--- src/rtl/i2c_master.sv ---
// Byte-oriented I2C master for single-byte register writes and reads.
// Write: S, {chip,0}, register address bytes (MSB first), data, P.
// Read:  S, {chip,0}, register address bytes, Sr, {chip,1}, one byte, master NACK, P.
// SDA/SCL are open drain: the *_out pins are tied low and the *_oeb pins
// select between release (1) and drive-low (0). The slave may stretch SCL.
//
// Handshake: start is a one-cycle request that is accepted only in a cycle
// where busy=0, and rw/chip_addr/reg_addr/datai are captured in that same
// cycle. busy rises the cycle after acceptance and falls in the cycle done
// pulses. datao is valid while done=1 with nack=0, and it holds its value
// until the next read completes. A new start in the done cycle is accepted.
module i2c_master #(
  parameter int NUM_ADDR_BYTES = 2,
  parameter int CLK_DIV        = 30
) (
  input  logic                        ifclk,
  input  logic                        resetb,
  input  logic                        start,
  input  logic                        rw,
  input  logic [6:0]                  chip_addr,
  input  logic [8*NUM_ADDR_BYTES-1:0] reg_addr,
  input  logic [7:0]                  datai,
  output logic [7:0]                  datao,
  output logic                        busy,
  output logic                        done,
  output logic                        nack,
  input  logic                        sda_in,
  input  logic                        scl_in,
  output logic                        sda_out,
  output logic                        sda_oeb,
  output logic                        scl_out,
  output logic                        scl_oeb,
  output logic [2:0]                  dbg_state
);

  localparam int AW    = 8 * NUM_ADDR_BYTES;
  localparam int DIV_W = $clog2(CLK_DIV);
  localparam logic [DIV_W-1:0] DIV_LAST  = DIV_W'(CLK_DIV - 1);
  localparam logic [2:0]       ADDR_LAST = 3'(NUM_ADDR_BYTES);

  typedef enum logic [2:0] {
    S_IDLE   = 3'd0,
    S_START  = 3'd1,
    S_TX     = 3'd2,
    S_TACK   = 3'd3,
    S_RSTART = 3'd4,
    S_RX     = 3'd5,
    S_MNACK  = 3'd6,
    S_STOP   = 3'd7
  } state_t;

  state_t             state, state_n;
  logic [1:0]         phase, phase_n;
  logic [DIV_W-1:0]   div_cnt;
  logic               sda_s1, sda_sync, scl_s1, scl_sync;
  logic               sda_rel, scl_rel;
  logic               advance, start_acc;
  logic [7:0]         tx_sr, rx_sr, data_q;
  logic [6:0]         chip_q;
  logic [AW-1:0]      addr_sr;
  logic [2:0]         bit_cnt, byte_idx;
  logic               rw_q, ack_q;

  assign sda_out   = 1'b0;
  assign scl_out   = 1'b0;
  assign busy      = (state != S_IDLE);
  assign dbg_state = state;
  assign start_acc = (state == S_IDLE) && start;
  // A phase ends on the divider tick, but a phase that releases SCL waits
  // until the bus actually shows SCL high (clock stretching).
  assign advance   = (state != S_IDLE) && (div_cnt == DIV_LAST) && (!scl_rel || scl_sync);

  // Two-flop synchronizers on the pad inputs; idle bus reads as high.
  always_ff @(posedge ifclk or negedge resetb) begin
    if (!resetb) begin
      sda_s1   <= 1'b1;
      sda_sync <= 1'b1;
      scl_s1   <= 1'b1;
      scl_sync <= 1'b1;
    end else begin
      sda_s1   <= sda_in;
      sda_sync <= sda_s1;
      scl_s1   <= scl_in;
      scl_sync <= scl_s1;
    end
  end

  // State and quarter-phase registers.
  always_ff @(posedge ifclk or negedge resetb) begin
    if (!resetb) begin
      state <= S_IDLE;
      phase <= 2'd0;
    end else begin
      state <= state_n;
      phase <= phase_n;
    end
  end

  // Next-state logic: transitions happen at the end of the q3 phase of a bit.
  always_comb begin
    state_n = state;
    phase_n = phase;
    if (start_acc) begin
      state_n = S_START;
      phase_n = 2'd0;
    end else if (advance) begin
      phase_n = phase + 2'd1;
      if (phase == 2'd3) begin
        case (state)
          S_START:  state_n = S_TX;
          S_TX:     if (bit_cnt == 3'd7) state_n = S_TACK;
          S_TACK: begin
            if (ack_q)                              state_n = S_STOP;
            else if (byte_idx == ADDR_LAST + 3'd1)  state_n = rw_q ? S_RX : S_STOP;
            else if (byte_idx == ADDR_LAST && rw_q) state_n = S_RSTART;
            else                                    state_n = S_TX;
          end
          S_RSTART: state_n = S_TX;
          S_RX:     if (bit_cnt == 3'd7) state_n = S_MNACK;
          S_MNACK:  state_n = S_STOP;
          S_STOP:   state_n = S_IDLE;
          default:  state_n = S_IDLE;
        endcase
      end
    end
  end

  // Line levels wanted for the current state and phase (1 = release).
  always_comb begin
    sda_rel = 1'b1;
    scl_rel = 1'b1;
    case (state)
      S_START: begin
        sda_rel = (phase == 2'd0);
        scl_rel = (phase != 2'd3);
      end
      S_TX: begin
        sda_rel = tx_sr[7];
        scl_rel = (phase == 2'd1) || (phase == 2'd2);
      end
      S_TACK, S_RX, S_MNACK: begin
        scl_rel = (phase == 2'd1) || (phase == 2'd2);
      end
      S_RSTART: begin
        sda_rel = (phase <= 2'd1);
        scl_rel = (phase == 2'd1) || (phase == 2'd2);
      end
      S_STOP: begin
        sda_rel = (phase == 2'd3);
        scl_rel = (phase != 2'd0);
      end
      default: begin
        sda_rel = 1'b1;
        scl_rel = 1'b1;
      end
    endcase
  end

  // Registered pad enables so the pads never see decode glitches.
  always_ff @(posedge ifclk or negedge resetb) begin
    if (!resetb) begin
      sda_oeb <= 1'b1;
      scl_oeb <= 1'b1;
    end else begin
      sda_oeb <= sda_rel;
      scl_oeb <= scl_rel;
    end
  end

  // Datapath: request capture, phase divider, byte sequencing and read capture.
  always_ff @(posedge ifclk or negedge resetb) begin
    if (!resetb) begin
      div_cnt  <= '0;
      tx_sr    <= 8'd0;
      rx_sr    <= 8'd0;
      data_q   <= 8'd0;
      chip_q   <= 7'd0;
      addr_sr  <= '0;
      bit_cnt  <= 3'd0;
      byte_idx <= 3'd0;
      rw_q     <= 1'b0;
      ack_q    <= 1'b0;
      datao    <= 8'd0;
      done     <= 1'b0;
      nack     <= 1'b0;
    end else begin
      done <= 1'b0;
      if (start_acc) begin
        rw_q     <= rw;
        chip_q   <= chip_addr;
        data_q   <= datai;
        addr_sr  <= reg_addr;
        tx_sr    <= {chip_addr, 1'b0};
        bit_cnt  <= 3'd0;
        byte_idx <= 3'd0;
        ack_q    <= 1'b0;
        nack     <= 1'b0;
      end
      if (state == S_IDLE || advance)
        div_cnt <= '0;
      else if (div_cnt != DIV_LAST)
        div_cnt <= div_cnt + 1'b1;
      if (advance && phase == 2'd2) begin
        if (state == S_TACK) ack_q <= sda_sync;
        if (state == S_RX)   rx_sr <= {rx_sr[6:0], sda_sync};
      end
      if (advance && phase == 2'd3) begin
        case (state)
          S_TX: begin
            if (bit_cnt == 3'd7) begin
              bit_cnt <= 3'd0;
            end else begin
              bit_cnt <= bit_cnt + 3'd1;
              tx_sr   <= {tx_sr[6:0], 1'b0};
            end
          end
          S_TACK: begin
            if (ack_q) begin
              nack <= 1'b1;
            end else if (byte_idx < ADDR_LAST) begin
              tx_sr    <= addr_sr[AW-1 -: 8];
              addr_sr  <= addr_sr << 8;
              byte_idx <= byte_idx + 3'd1;
            end else if (byte_idx == ADDR_LAST) begin
              tx_sr    <= rw_q ? {chip_q, 1'b1} : data_q;
              byte_idx <= byte_idx + 3'd1;
            end
          end
          S_RX: begin
            if (bit_cnt == 3'd7) begin
              bit_cnt <= 3'd0;
              datao   <= rx_sr;
            end else begin
              bit_cnt <= bit_cnt + 3'd1;
            end
          end
          S_STOP:  done <= 1'b1;
          default: ;
        endcase
      end
    end
  end

endmodule

--- config.mk ---
export PLATFORM = ihp-sg13g2
export DESIGN_NAME = i2c_master
export DESIGN_NICKNAME = d
export VERILOG_FILES = /design/src/rtl/i2c_master.sv
export SDC_FILE = /design/constraint.sdc
export NUM_CORES = 1
export LEC_CHECK = 0
export ABC_AREA = 1
export BUFFER_PORTS_ARGS = -buffer_cell sg13g2_buf_2
export CAP_MARGIN = 20
export CORE_AREA = 18 18 157 160
export CTS_CLUSTER_SIZE = 8
export DETAILED_ROUTE_END_ITERATION = 8
export DIE_AREA = 0 0 175 178
export MAX_ROUTING_LAYER = Metal4
export PLACE_DENSITY = 0.71
export SLEW_MARGIN = 20
export SYNTH_ARGS = -nofsm -noshare
export SYNTH_HDL_FRONTEND = slang
export SYNTH_SLANG_ARGS = --single-unit
--- constraint.sdc ---
create_clock -name ifclk -period 1.2 [get_ports ifclk]
set_input_delay 0.06 -clock ifclk [delete_from_list [all_inputs] [get_ports ifclk]]
set_output_delay 0.06 -clock ifclk [all_outputs]
set_load 0.01 [all_outputs]
==> results of run 1 <==
==> state kept, by name (all words and copies together) (netlist names), 2 cells and up <==
register and cells:
tx_sr 8, byte_idx 3, div_cnt 5, datao 8, phase 2, rx_sr 8, bit_cnt 3, chip_q 7
addr_sr 16, data_q 8, dbg_state 3
==> logic make-up (layout without fill, tap and decap cells) <==
family,count (synthesis),count (layout)
DFF,81,81
muxes,8,8
and+or+nand+nor,240,240
other,1,2
xor gates and xnor gates,2,2
buffers and inverters,98,316
AOI/OAI and AO/OA,91,91
==> area by class of cell <==
class / count / area share (%)
Clock buffer: 17 / 7.019
Clock inverter: 15 / 0.7648
Inverter: 75 / 4.028
Multi-Input combinational cell: 341 / 29.18
Sequential cell: 81 / 37.20
Tie cell: 2 / 0.1360
Timing Repair Buffer: 209 / 21.67
==> stage by stage <==
| step | instances | worst slack (ns) | util (%) | setup TNS [ns] | area (µm²) |
|---|---|---|---|---|---|
| floorplan | 522 | -0.01053 | - | -0.06030 | 7599 |
| global placement | 655 | -0.01689 | 45.30 | -0.1370 | 8789 |
| CTS | 725 | -0.05886 | 53.09 | -1.523 | 10300 |
| finish | 740 | -0.1109 | 55.03 | -3.104 | 10680 |
| global route | 740 | -0.2183 | 55.03 | -7.861 | 10680 |
| detailed placement | 656 | -0.2390 | 45.34 | -3.669 | 8796 |
==> power groups by stage <==
stage / Sequential (mW) / Clock (mW) / Combinational (mW)
2_1_floorplan: 4.86 / 0 / 1.37
3_3_place_gp: 4.90 / 0 / 2.05
3_5_place_dp: 4.92 / 0 / 2.11
4_1_cts: 4.90 / 2.97 / 2.34
5_1_grt: 4.94 / 3.09 / 2.91
6_report: 4.90 / 2.92 / 2.62
==> cells in the mapped netlist, types with 2 or more instances <==
cell type / n
a21o_1: 8
a21oi_1: 26
and2_1: 7
buf_1: 9
buf_2: 9
buf_4: 4
dfrbpq_1: 81
inv_1: 71
inv_2: 4
mux2_1: 8
nand2_1: 129
nand2_2: 4
nand2b_1: 2
nand3_1: 41
nand4_1: 4
nor2_1: 36
nor2_2: 2
nor2b_1: 2
nor3_1: 6
nor4_1: 5
o21ai_1: 56
==> layer usage <==
layer | GRT usage, % | vias up | routed length, µm
Metal5 | - | - | 0
Metal1 | - | 2155 | -
Metal3 | 10.14 | 125 | 6292
Metal4 | 0.2672 | 0 | 901
Metal2 | 18.14 | 1835 | 8477
==> placed cells by master, fill, tap and decap left out, drive strengths merged <==
| master | Yosys | final |
|---|---|---|
| tielo | 1 | 2 |
| and2 | 7 | 7 |
| nand2 | 133 | 133 |
| inv | 75 | 90 |
| nand3 | 41 | 41 |
| a221oi | 1 | 1 |
| a21o | 8 | 8 |
| nand4 | 4 | 4 |
| nor4 | 5 | 5 |
| nand2b | 2 | 2 |
| mux2 | 8 | 8 |
| nor3 | 7 | 7 |
| o21ai | 56 | 56 |
| dfrbpq | 81 | 81 |
| xnor2 | 1 | 1 |
| buf | 23 | 201 |
| nor2 | 38 | 38 |
| nor2b | 3 | 3 |
| a21oi | 26 | 26 |
| xor2 | 1 | 1 |
| dlygate4sd3 | 0 | 25 |
==> critical path: cells and delay by family, from the launching register on <==
kind	cells	cell delay, ns
simple gates	7	0.49
buf+inv	6	0.51
flops	1	0.20
==> repair_timing <==
item	CTS	global route
pin swaps	17	33
resized for setup	37	43
hold buffers	25	0
setup endpoints to repair	47	67
setup buffers	12	18
cloned	0	0
endpoints found under the hold margin	25	0
==> worst paths after layout <==
| kind | endpoint | cells after the start | from | slack, ns |
|---|---|---|---|---|
| setup / recovery | rx_sr[3]$_DFFE_PN0P_ | 13 | dbg_state[2]$_DFFE_PN0P_ | -0.11 |
| hold / removal | addr_sr[15]$_DFF_PN0_ | 5 | reg_addr[15] | 0.02 |
| setup reg to reg | rx_sr[3]$_DFFE_PN0P_ | 13 | dbg_state[2]$_DFFE_PN0P_ | -0.11 |
| hold reg to reg | sda_sync$_DFF_PN1_ | 0 | sda_s1$_DFF_PN1_ | 0.20 |
| max in group asynchronous | chip_q[5]$_DFFE_PN0P_ | 3 | resetb | 0.77 |
| min in group asynchronous | sda_s1$_DFF_PN1_ | 1 | resetb | 0.03 |
==> results.sh, run 1 <==
export IMPL_crit_chain="inv_2 > buf_1 > nand2_2 > buf_2 > nand2_2 > nand2_2 > nand3_1 > buf_2 > nor3_2 > buf_2 > buf_8 > nand3_1 > nand2_1"
export IMPL_synth_seq_cells=81
export IMPL_clockBufferDepth=2
export IMPL_fin_hold_ws_ns=0.01977
export IMPL_grt_pass1_wl_mm=24.89
export IMPL_clock_power_share_pct=28.0
export IMPL_drc=0
export IMPL_peakVddDrop_v=0.01954
export IMPL_final_hold_viol_count=0
export IMPL_syn_inst=521
export IMPL_taps=0
export IMPL_yosys_area_top_type="dfrbpq_1"
export IMPL_slew_headroom_pct=88.69
export IMPL_synthMuxAreaShare_pct=1.918
export IMPL_hold_class="input pin to register"
export IMPL_arrival_ns=1.49
export IMPL_ys_types=28
export IMPL_p_leak_nw=632.4
export IMPL_fmax_mhz=762.8
export IMPL_io_buffers=52
export IMPL_switching_share_pct=23.80
export IMPL_grt_pass1_vias=4122
export IMPL_internal_power_mw=7.951
export IMPL_ant_nets=0
export IMPL_cp_end_kind="register"
export IMPL_grt_use_total_pct=9.577
export IMPL_grt_max_degree=17
export IMPL_status="finished with violations"
export IMPL_nNetsFinal=764
export IMPL_syn_area_um2=7570
export IMPL_regArea_um2=3972
export IMPL_ctsHtreeMaxLevel=4
export IMPL_multi_input_area_um2=3115
export IMPL_yosys_area_top_type_share_pct=52.42
export IMPL_crit_path_start_kind="register"
export IMPL_dieArea_um2=31150
export IMPL_area_growth_pct=41.04
export IMPL_diodes=0
export IMPL_p_total_mw=10.43
export IMPL_first_pass_iters=4
export IMPL_synth_compound_area_share_pct=11.36
export IMPL_vias=4115
export IMPL_place_hpwl_mm=11.35
export IMPL_rows=37
export IMPL_yosys_area_share_simple_pct=25.31
export IMPL_ys_seq_area_share_pct=52.42
export IMPL_syn_area_per_cell_um2=14.53
export IMPL_clkLatencyLatePin_ns=0.30
export IMPL_synth_comb_area_leader="simple AND/OR/NAND/NOR gates"
export IMPL_drv_fanout=1
export IMPL_worst_slack_ns=-0.1109
export IMPL_drive_above_1_share_pct=23.24
export IMPL_wl_per_cell_um=21.18
export IMPL_cts_sinks=81
export IMPL_worst_path_max_delay_cell="dfrbpq_2"
export IMPL_cap_violations=0
export IMPL_fin_crit_ns=1.311
export IMPL_p_comb_share_pct=25.1
export IMPL_nFillCells=1041
export IMPL_cp_required_ns=1.38
export IMPL_root_buffer="buf_8"
export IMPL_seq_power_share_pct=46.9
export IMPL_gp_congestion=0.6315
export IMPL_start_util_pct=39.02
export IMPL_core_area_um2=19400
export IMPL_synth_xor_area_share_pct=0.3835
export IMPL_ios=55
export IMPL_die_h_um=178
export IMPL_drt_iter0_drc=256
export IMPL_finalCritPeriodShare_pct=109.2
export IMPL_maxSlewViolCount=0
export IMPL_cpPeakStageDelay_ns=0.20
export IMPL_crit_type="register to register"
export IMPL_rsz0062_at_grt="true"
export IMPL_antenna_found_initial=0
export IMPL_synth_top_flop_cell="dfrbpq_1"
export IMPL_wirelength_mm=15.67
export IMPL_yosys_top_cells_area="dfrbpq_1 52%, nand2_1 12%, o21ai_1 6.7%, inv_1 5.1%, nand3_1 4.9%"
export IMPL_skew_ns=0.01075
export IMPL_cts_made_buffers=17
export IMPL_setup_viol=46
export IMPL_clkTransAtPathRegs_ns=0.03
export IMPL_critPathMaxFanout=8
export IMPL_post_drt_via_cell_ratio=5.561
export IMPL_tightest_slew_ns=0.2836
export IMPL_cts_tree="done"
export IMPL_power_density_nw_per_um2=977.4
export IMPL_failed_checks="max-fanout violations, negative setup slack"
export IMPL_die_w_um=175
export IMPL_ys_warn_count=1
export IMPL_power_switching_mw=2.483
export IMPL_grt_ovfl_total=0
Power figures use the tool's default switching activity.
==> run 2, diff against run 1 <==
PLACE_DENSITY = not set   (was 0.71)
==> run 2 against run 1 <==
  * The run still ends with max-fanout violations, negative setup slack unresolved
  * Sequential share of layout area rose by 1.1 points
  * Final area fell by 2.8%
  * Non-clock buffer count fell by 25
  * Via count fell by 2.6%
  * Sequential power barely moved
  * Worst setup slack got worse by 0.0034 ns
  * Critical path depth rose by 1
  * Fmax fell by 0.26%
  * Cell count fell by 3.4%
==> results.sh, run 2 (same netlist as run 1, synthesis figures left out) <==
export IMPL_critPathMaxFanout=7
export IMPL_status="finished with violations"
export IMPL_rsz0062_at_grt="true"
export IMPL_dieArea_um2=31150
export IMPL_maxSlewViolCount=0
export IMPL_grt_max_degree=17
export IMPL_r2r_cells=14
export IMPL_antenna_found_initial=0
export IMPL_drv_fanout=1
export IMPL_tns_ns=-3.785
export IMPL_grt_ovfl_total=0
export IMPL_multi_input_area_um2=3132
export IMPL_p_comb_share_pct=23.0
export IMPL_clkLatencyLatePin_ns=0.29
export IMPL_ant_nets=0
export IMPL_clkTransAtPathRegs_ns=0.03
export IMPL_area_growth_pct=37.13
export IMPL_clockBufferDepth=2
export IMPL_taps=0
export IMPL_cap_violations=0
export IMPL_failed_checks="max-fanout violations, negative setup slack"
export IMPL_final_common_cell="nand2_1"
export IMPL_skew_ns=0.006500
export IMPL_cts_sinks=81
export IMPL_nFillCells=1064
export IMPL_ios=55
export IMPL_slew_headroom_pct=87.68
export IMPL_p_leak_nw=644.4
export IMPL_clock_power_share_pct=28.8
export IMPL_switching_share_pct=23.44
export IMPL_root_buffer="buf_8"
export IMPL_holdPathStages=5
export IMPL_crit_chain="buf_1 > nand3_1 > nand2_2 > nand2_2 > nand2_2 > nand2_2 > nand3_1 > buf_2 > nor2b_2 > buf_8 > nand2_2 > buf_8 > nand2_2 > o21ai_1"
export IMPL_die_w_um=175
export IMPL_drive_above_1_share_pct=24.20
export IMPL_cp_required_ns=1.37
export IMPL_dr_wl_metal4_um=793
export IMPL_layout_common_cells="93 x nand2_1, 86 x inv_1, 76 x dfrbpq_1"
export IMPL_cts_tree="done"
export IMPL_wirelength_mm=15.27
export IMPL_io_buffers=52
export IMPL_rows=37
export IMPL_cts_made_buffers=17
export IMPL_largest_reg_flops=16
export IMPL_grt_pass1_vias=4123
export IMPL_placed_area_um2=8615
export IMPL_power_switching_mw=2.383
export IMPL_crit_path_start_kind="register"
export IMPL_core_area_um2=19400
export IMPL_cpPeakStageDelay_ns=0.20
export IMPL_drt_iter0_drc=335
export IMPL_post_drt_via_cell_ratio=5.608
export IMPL_wl_per_cell_um=21.35
export IMPL_fmax_mhz=760.8
export IMPL_dr_wl_metal3_mm=6.636
export IMPL_tightest_slew_ns=0.3089
export IMPL_start_util_pct=39.02
export IMPL_drc=0
export IMPL_finalCritPeriodShare_pct=109.5
export IMPL_grt_use_total_pct=9.479
export IMPL_wl_metal2_mm=7.834
export IMPL_design_area_um2=10380
export IMPL_seq_power_share_pct=48.2
export IMPL_arrival_ns=1.48
export IMPL_cp_end_kind="register"
export IMPL_setup_viol=51
export IMPL_final_hold_viol_count=0
export IMPL_nNetsFinal=739
export IMPL_gp_congestion=0.6267
export IMPL_ctsHtreeMaxLevel=4
export IMPL_place_hpwl_mm=11.11
export IMPL_diodes=0
export IMPL_worst_path_max_delay_cell="dfrbpq_2"
export IMPL_crit_top_cell="nand2_2"
export IMPL_hold_class="input pin to register"
export IMPL_grt_pass1_wl_mm=24.29
export IMPL_power_density_nw_per_um2=979.4
export IMPL_vias=4010
export IMPL_regArea_um2=3977
export IMPL_largest_register="addr_sr"
export IMPL_fin_crit_ns=1.314
export IMPL_worst_slack_ns=-0.1144
export IMPL_crit_type="register to register"
export IMPL_first_pass_iters=4
export IMPL_p_total_mw=10.17
export IMPL_peakVddDrop_v=0.01411
export IMPL_die_h_um=178
export IMPL_internal_power_mw=7.783
export IMPL_final_util_pct=53.50
## run 2: path summary, 6_finish.rpt
kind | from | end | slack (ns)
worst min register to register | sda_s1$_DFF_PN1_ | sda_sync$_DFF_PN1_ | 0.19
min in group asynchronous | resetb | sda_s1$_DFF_PN1_ | 0.35
max in group asynchronous | resetb | tx_sr[6]$_DFF_PN0_ | 0.37
worst max register to register | dbg_state[2]$_DFFE_PN0P_ | tx_sr[2]$_DFF_PN0_ | -0.11
worst max-delay path | dbg_state[2]$_DFFE_PN0P_ | tx_sr[2]$_DFF_PN0_ | -0.11
worst min-delay path | reg_addr[12] | addr_sr[12]$_DFF_PN0_ | 0.02
## run 2: routing by layer
layer,global-route usage (%),part of all wire [%]
Metal4,0.1930,5.2
Metal2,17.20,51
Metal3,10.65,43
Metal5,-,0
## run 2: layout make-up
class	count	share of cell area, %
clock inverters	15	0.7866
multi-input cells	341	30.17
inverters	75	4.073
flip-flops and latches	81	38.31
repair buffers	184	19.30
clock buffers	17	7.219
tie cells	2	0.1398
## run 2: what timing repair did
item / in CTS / in global routing
hold buffers: 28 / 0
setup buffers: 22 / 5
hold endpoints to repair: 30 / 0
gates resized for setup: 38 / 31
endpoints found under the setup margin: 46 / 58
gates cloned: 0 / 0
pin swaps: 7 / 12
## run 2: critical path, delay by kind of cell (launching register included)
family | cells | cell delay [ns]
AND/OR/NAND/NOR | 9 | 0.53
buffers and inverters | 4 | 0.41
AO/OA/AOI/OAI | 1 | 0.05
flip-flops | 1 | 0.20
## run 2: power by group through the flow
stage	clock network, mW	registers (mW)	logic, mW
2_1_floorplan	0	4.86	1.37
3_3_place_gp	0	4.92	1.99
3_5_place_dp	0	4.93	2.03
4_1_cts	2.98	4.91	2.24
5_1_grt	3.09	4.96	2.61
6_report	2.93	4.90	2.34
## run 2: stage by stage
step | instances | hold WS (ns) | worst slack, ns
after global placement | 631 | 0.1729 | -0.08974
after CTS | 713 | 0.01582 | -0.05536
after global routing | 715 | 0.01804 | -0.2126
after detailed placement | 631 | 0.1748 | -0.09186
after floorplan | 522 | 0.1108 | -0.01053
final | 715 | 0.02215 | -0.1144
==> run 3, diff against run 2 <==
CORE_AREA = 20 20 159 162   (was 18 18 157 160)
DIE_AREA = 0 0 179 182   (was 0 0 175 178)
HOLD_SLACK_MARGIN = 0.1   (was not set)
==> run 3 against run 2 <==
  * The run still ends with max-fanout violations, negative setup slack unresolved
  * Count of clock-buffer cells in the layout stayed put
  * Hold slack gained 0.093 ns
  * Clock power barely moved
  * First-iteration DRC count fell by 40%
  * Via count decreased by 2.6%
  * Critical endpoint is now addr_sr[14]$_DFF_PN0_
  * Highest routed layer unchanged
==> results.sh, run 3 (same netlist as run 1, synthesis figures left out) <==
export IMPL_die_w_um=179
export IMPL_worst_slack_ns=-0.07034
export IMPL_layout_common_cells="98 x nand2_1, 81 x inv_1, 76 x dfrbpq_1"
export IMPL_critPathMaxFanout=8
export IMPL_core_area_um2=18880
export IMPL_nNetsFinal=739
export IMPL_cts_tree="done"
export IMPL_drv_fanout=1
export IMPL_worst_r2r_startpoint="dbg_state[1]$_DFFE_PN0P_"
export IMPL_critPathBufInv=4
export IMPL_finalCritPeriodShare_pct=105.9
export IMPL_cp_end_kind="register"
export IMPL_cp_startpoint="dbg_state[1]$_DFFE_PN0P_"
export IMPL_cts_made_buffers=17
export IMPL_crit_top_cell="nand2_2"
export IMPL_gp_congestion=0.6230
export IMPL_grt_ovfl_total=0
export IMPL_cp_required_ns=1.37
export IMPL_wirelength_mm=15.20
export IMPL_grt_pass1_vias=4087
export IMPL_dp_cells=634
export IMPL_hold_path_startpoint="start"
export IMPL_worst_path_max_delay_cell="dfrbpq_2"
export IMPL_status="finished with violations"
export IMPL_drc=0
export IMPL_clkLatencyLatePin_ns=0.30
export IMPL_rows=36
export IMPL_final_common_cell="nand2_1"
export IMPL_placed_area_um2=8666
export IMPL_tightest_slew_ns=0.2918
export IMPL_crit_path_start_kind="register"
export IMPL_maxSlewViolCount=0
export IMPL_clkTransAtPathRegs_ns=0.03
export IMPL_cpPeakStageDelay_ns=0.21
export IMPL_antenna_found_initial=0
export IMPL_hold_class="input pin to register"
export IMPL_setup_viol=27
export IMPL_ctsHtreeMaxLevel=4
export IMPL_first_pass_iters=4
export IMPL_place_hpwl_mm=11.35
export IMPL_largest_register="addr_sr"
export IMPL_peakVddDrop_v=0.01465
export IMPL_slew_headroom_pct=88.36
export IMPL_dr_wl_metal3_mm=6.517
export IMPL_drt_iter0_drc=202
export IMPL_vias=3905
export IMPL_largest_reg_flops=16
export IMPL_fin_crit_ns=1.270
export IMPL_post_drt_via_cell_ratio=5.462
export IMPL_dr_wl_metal4_um=733
export IMPL_wl_per_cell_um=21.26
export IMPL_failed_checks="max-fanout violations, negative setup slack"
export IMPL_wl_metal2_mm=7.950
export IMPL_path_delay_family="simple AND/OR/NAND/NOR gates"
export IMPL_root_buffer="buf_8"
export IMPL_cts_sinks=81
export IMPL_drive_above_1_share_pct=24.20
export IMPL_grt_use_total_pct=8.832
export IMPL_area_growth_pct=38.35
export IMPL_crit_chain="inv_2 > nand2_2 > nand2_2 > nand2_2 > nand2_2 > buf_2 > a21oi_2 > nand4_1 > buf_4 > buf_4 > nand2_1 > nand2_1 > nand2_1"
export IMPL_stdcell_count=715
export IMPL_grt_max_degree=17
export IMPL_topRoutingLayerUsed="Metal4"
export IMPL_io_buffers=52
export IMPL_fmax_mhz=787.2
export IMPL_dieArea_um2=32580
export IMPL_crit_type="register to register"
export IMPL_start_util_pct=40.10
export IMPL_arrival_ns=1.44
export IMPL_final_util_pct=55.48
export IMPL_p_total_mw=10.09
export IMPL_diodes=0
export IMPL_rsz0062_at_grt="true"
export IMPL_design_area_um2=10470
export IMPL_die_h_um=182
export IMPL_fin_hold_ws_ns=0.1150
export IMPL_p_leak_nw=605.8
export IMPL_clockBufferDepth=2
export IMPL_grt_pass1_wl_mm=24.23
export IMPL_cap_violations=0
export IMPL_power_density_nw_per_um2=963.5
export IMPL_taps=0
export IMPL_ant_nets=0
export IMPL_final_hold_viol_count=0
export IMPL_ios=55
export IMPL_skew_ns=0.01262
==> run 3: changes by cell type in the layout (fill, tap and decap cells not counted), sizes merged <==
cell / change
buf: -7
dlygate4sd3: +7
==> run 3: timing repair <==
| action | in CTS | in global routing |
|---|---|---|
| hold endpoints to repair | 46 | 0 |
| hold buffers | 35 | 0 |
| endpoints found under the setup margin | 46 | 63 |
| gates resized for setup | 19 | 48 |
| setup buffers | 11 | 7 |
| pin swaps | 15 | 13 |
==> run 3: worst paths after layout <==
kind / to / slack (ns) / depth (start not counted)
max: addr_sr[14]$_DFF_PN0_ / -0.07 / 13
min: chip_q[3]$_DFFE_PN0P_ / 0.11 / 4
max reg2reg: addr_sr[14]$_DFF_PN0_ / -0.07 / 13
min reg2reg: sda_sync$_DFF_PN1_ / 0.19 / 0
max in group asynchronous: rw_q$_DFFE_PN0P_ / 0.42 / 4
min in group asynchronous: addr_sr[7]$_DFF_PN0_ / 0.38 / 2
==> run 3: metal layers <==
metal | track usage [%] | vias to the layer above
Metal5 | - | -
Metal4 | 0 | 0
Metal3 | 10.18 | 101
Metal2 | 15.97 | 1705
Metal1 | - | 2099
==> run 3: area by class of cell <==
| class | count | area (µm²) |
|---|---|---|
| clock buffer | 17 | 749.3 |
| clock inverter | 15 | 81.65 |
| fill | 1041 | 8404 |
| inverter | 75 | 435.5 |
| multi-input combinational | 341 | 3133 |
| sequential | 81 | 3977 |
| tie | 2 | 14.52 |
| timing repair buffer | 184 | 2081 |
==> run 3: per-stage QoR <==
stage               TNS [ns]  worst slack, ns
floorplan           -0.06030         -0.01053
global placement     -0.7308         -0.05351
detailed placement    -2.227          -0.1083
CTS                  -0.7767         -0.07166
global route          -6.347          -0.1874
finish               -0.9728         -0.07034
==> run 3: power breakdown <==
part	internal (mW)	total, mW	switching, mW
logic	1.01	2.27	1.26
registers	4.69	4.89	0.204
clock network	2.03	2.93	0.897
total	7.73	10.1	2.36
==> run 3: worst register-to-register path, stage delays in order, from the launching register on <==
cell and delay [ns]:
dfrbpq_2 0.21, inv_2 0.04, nand2_2 0.04, nand2_2 0.05, nand2_2 0.04, nand2_2 0.05
buf_2 0.09, a21oi_2 0.08, nand4_1 0.17, buf_4 0.14, buf_4 0.09, nand2_1 0.04
nand2_1 0.06, nand2_1 0.04
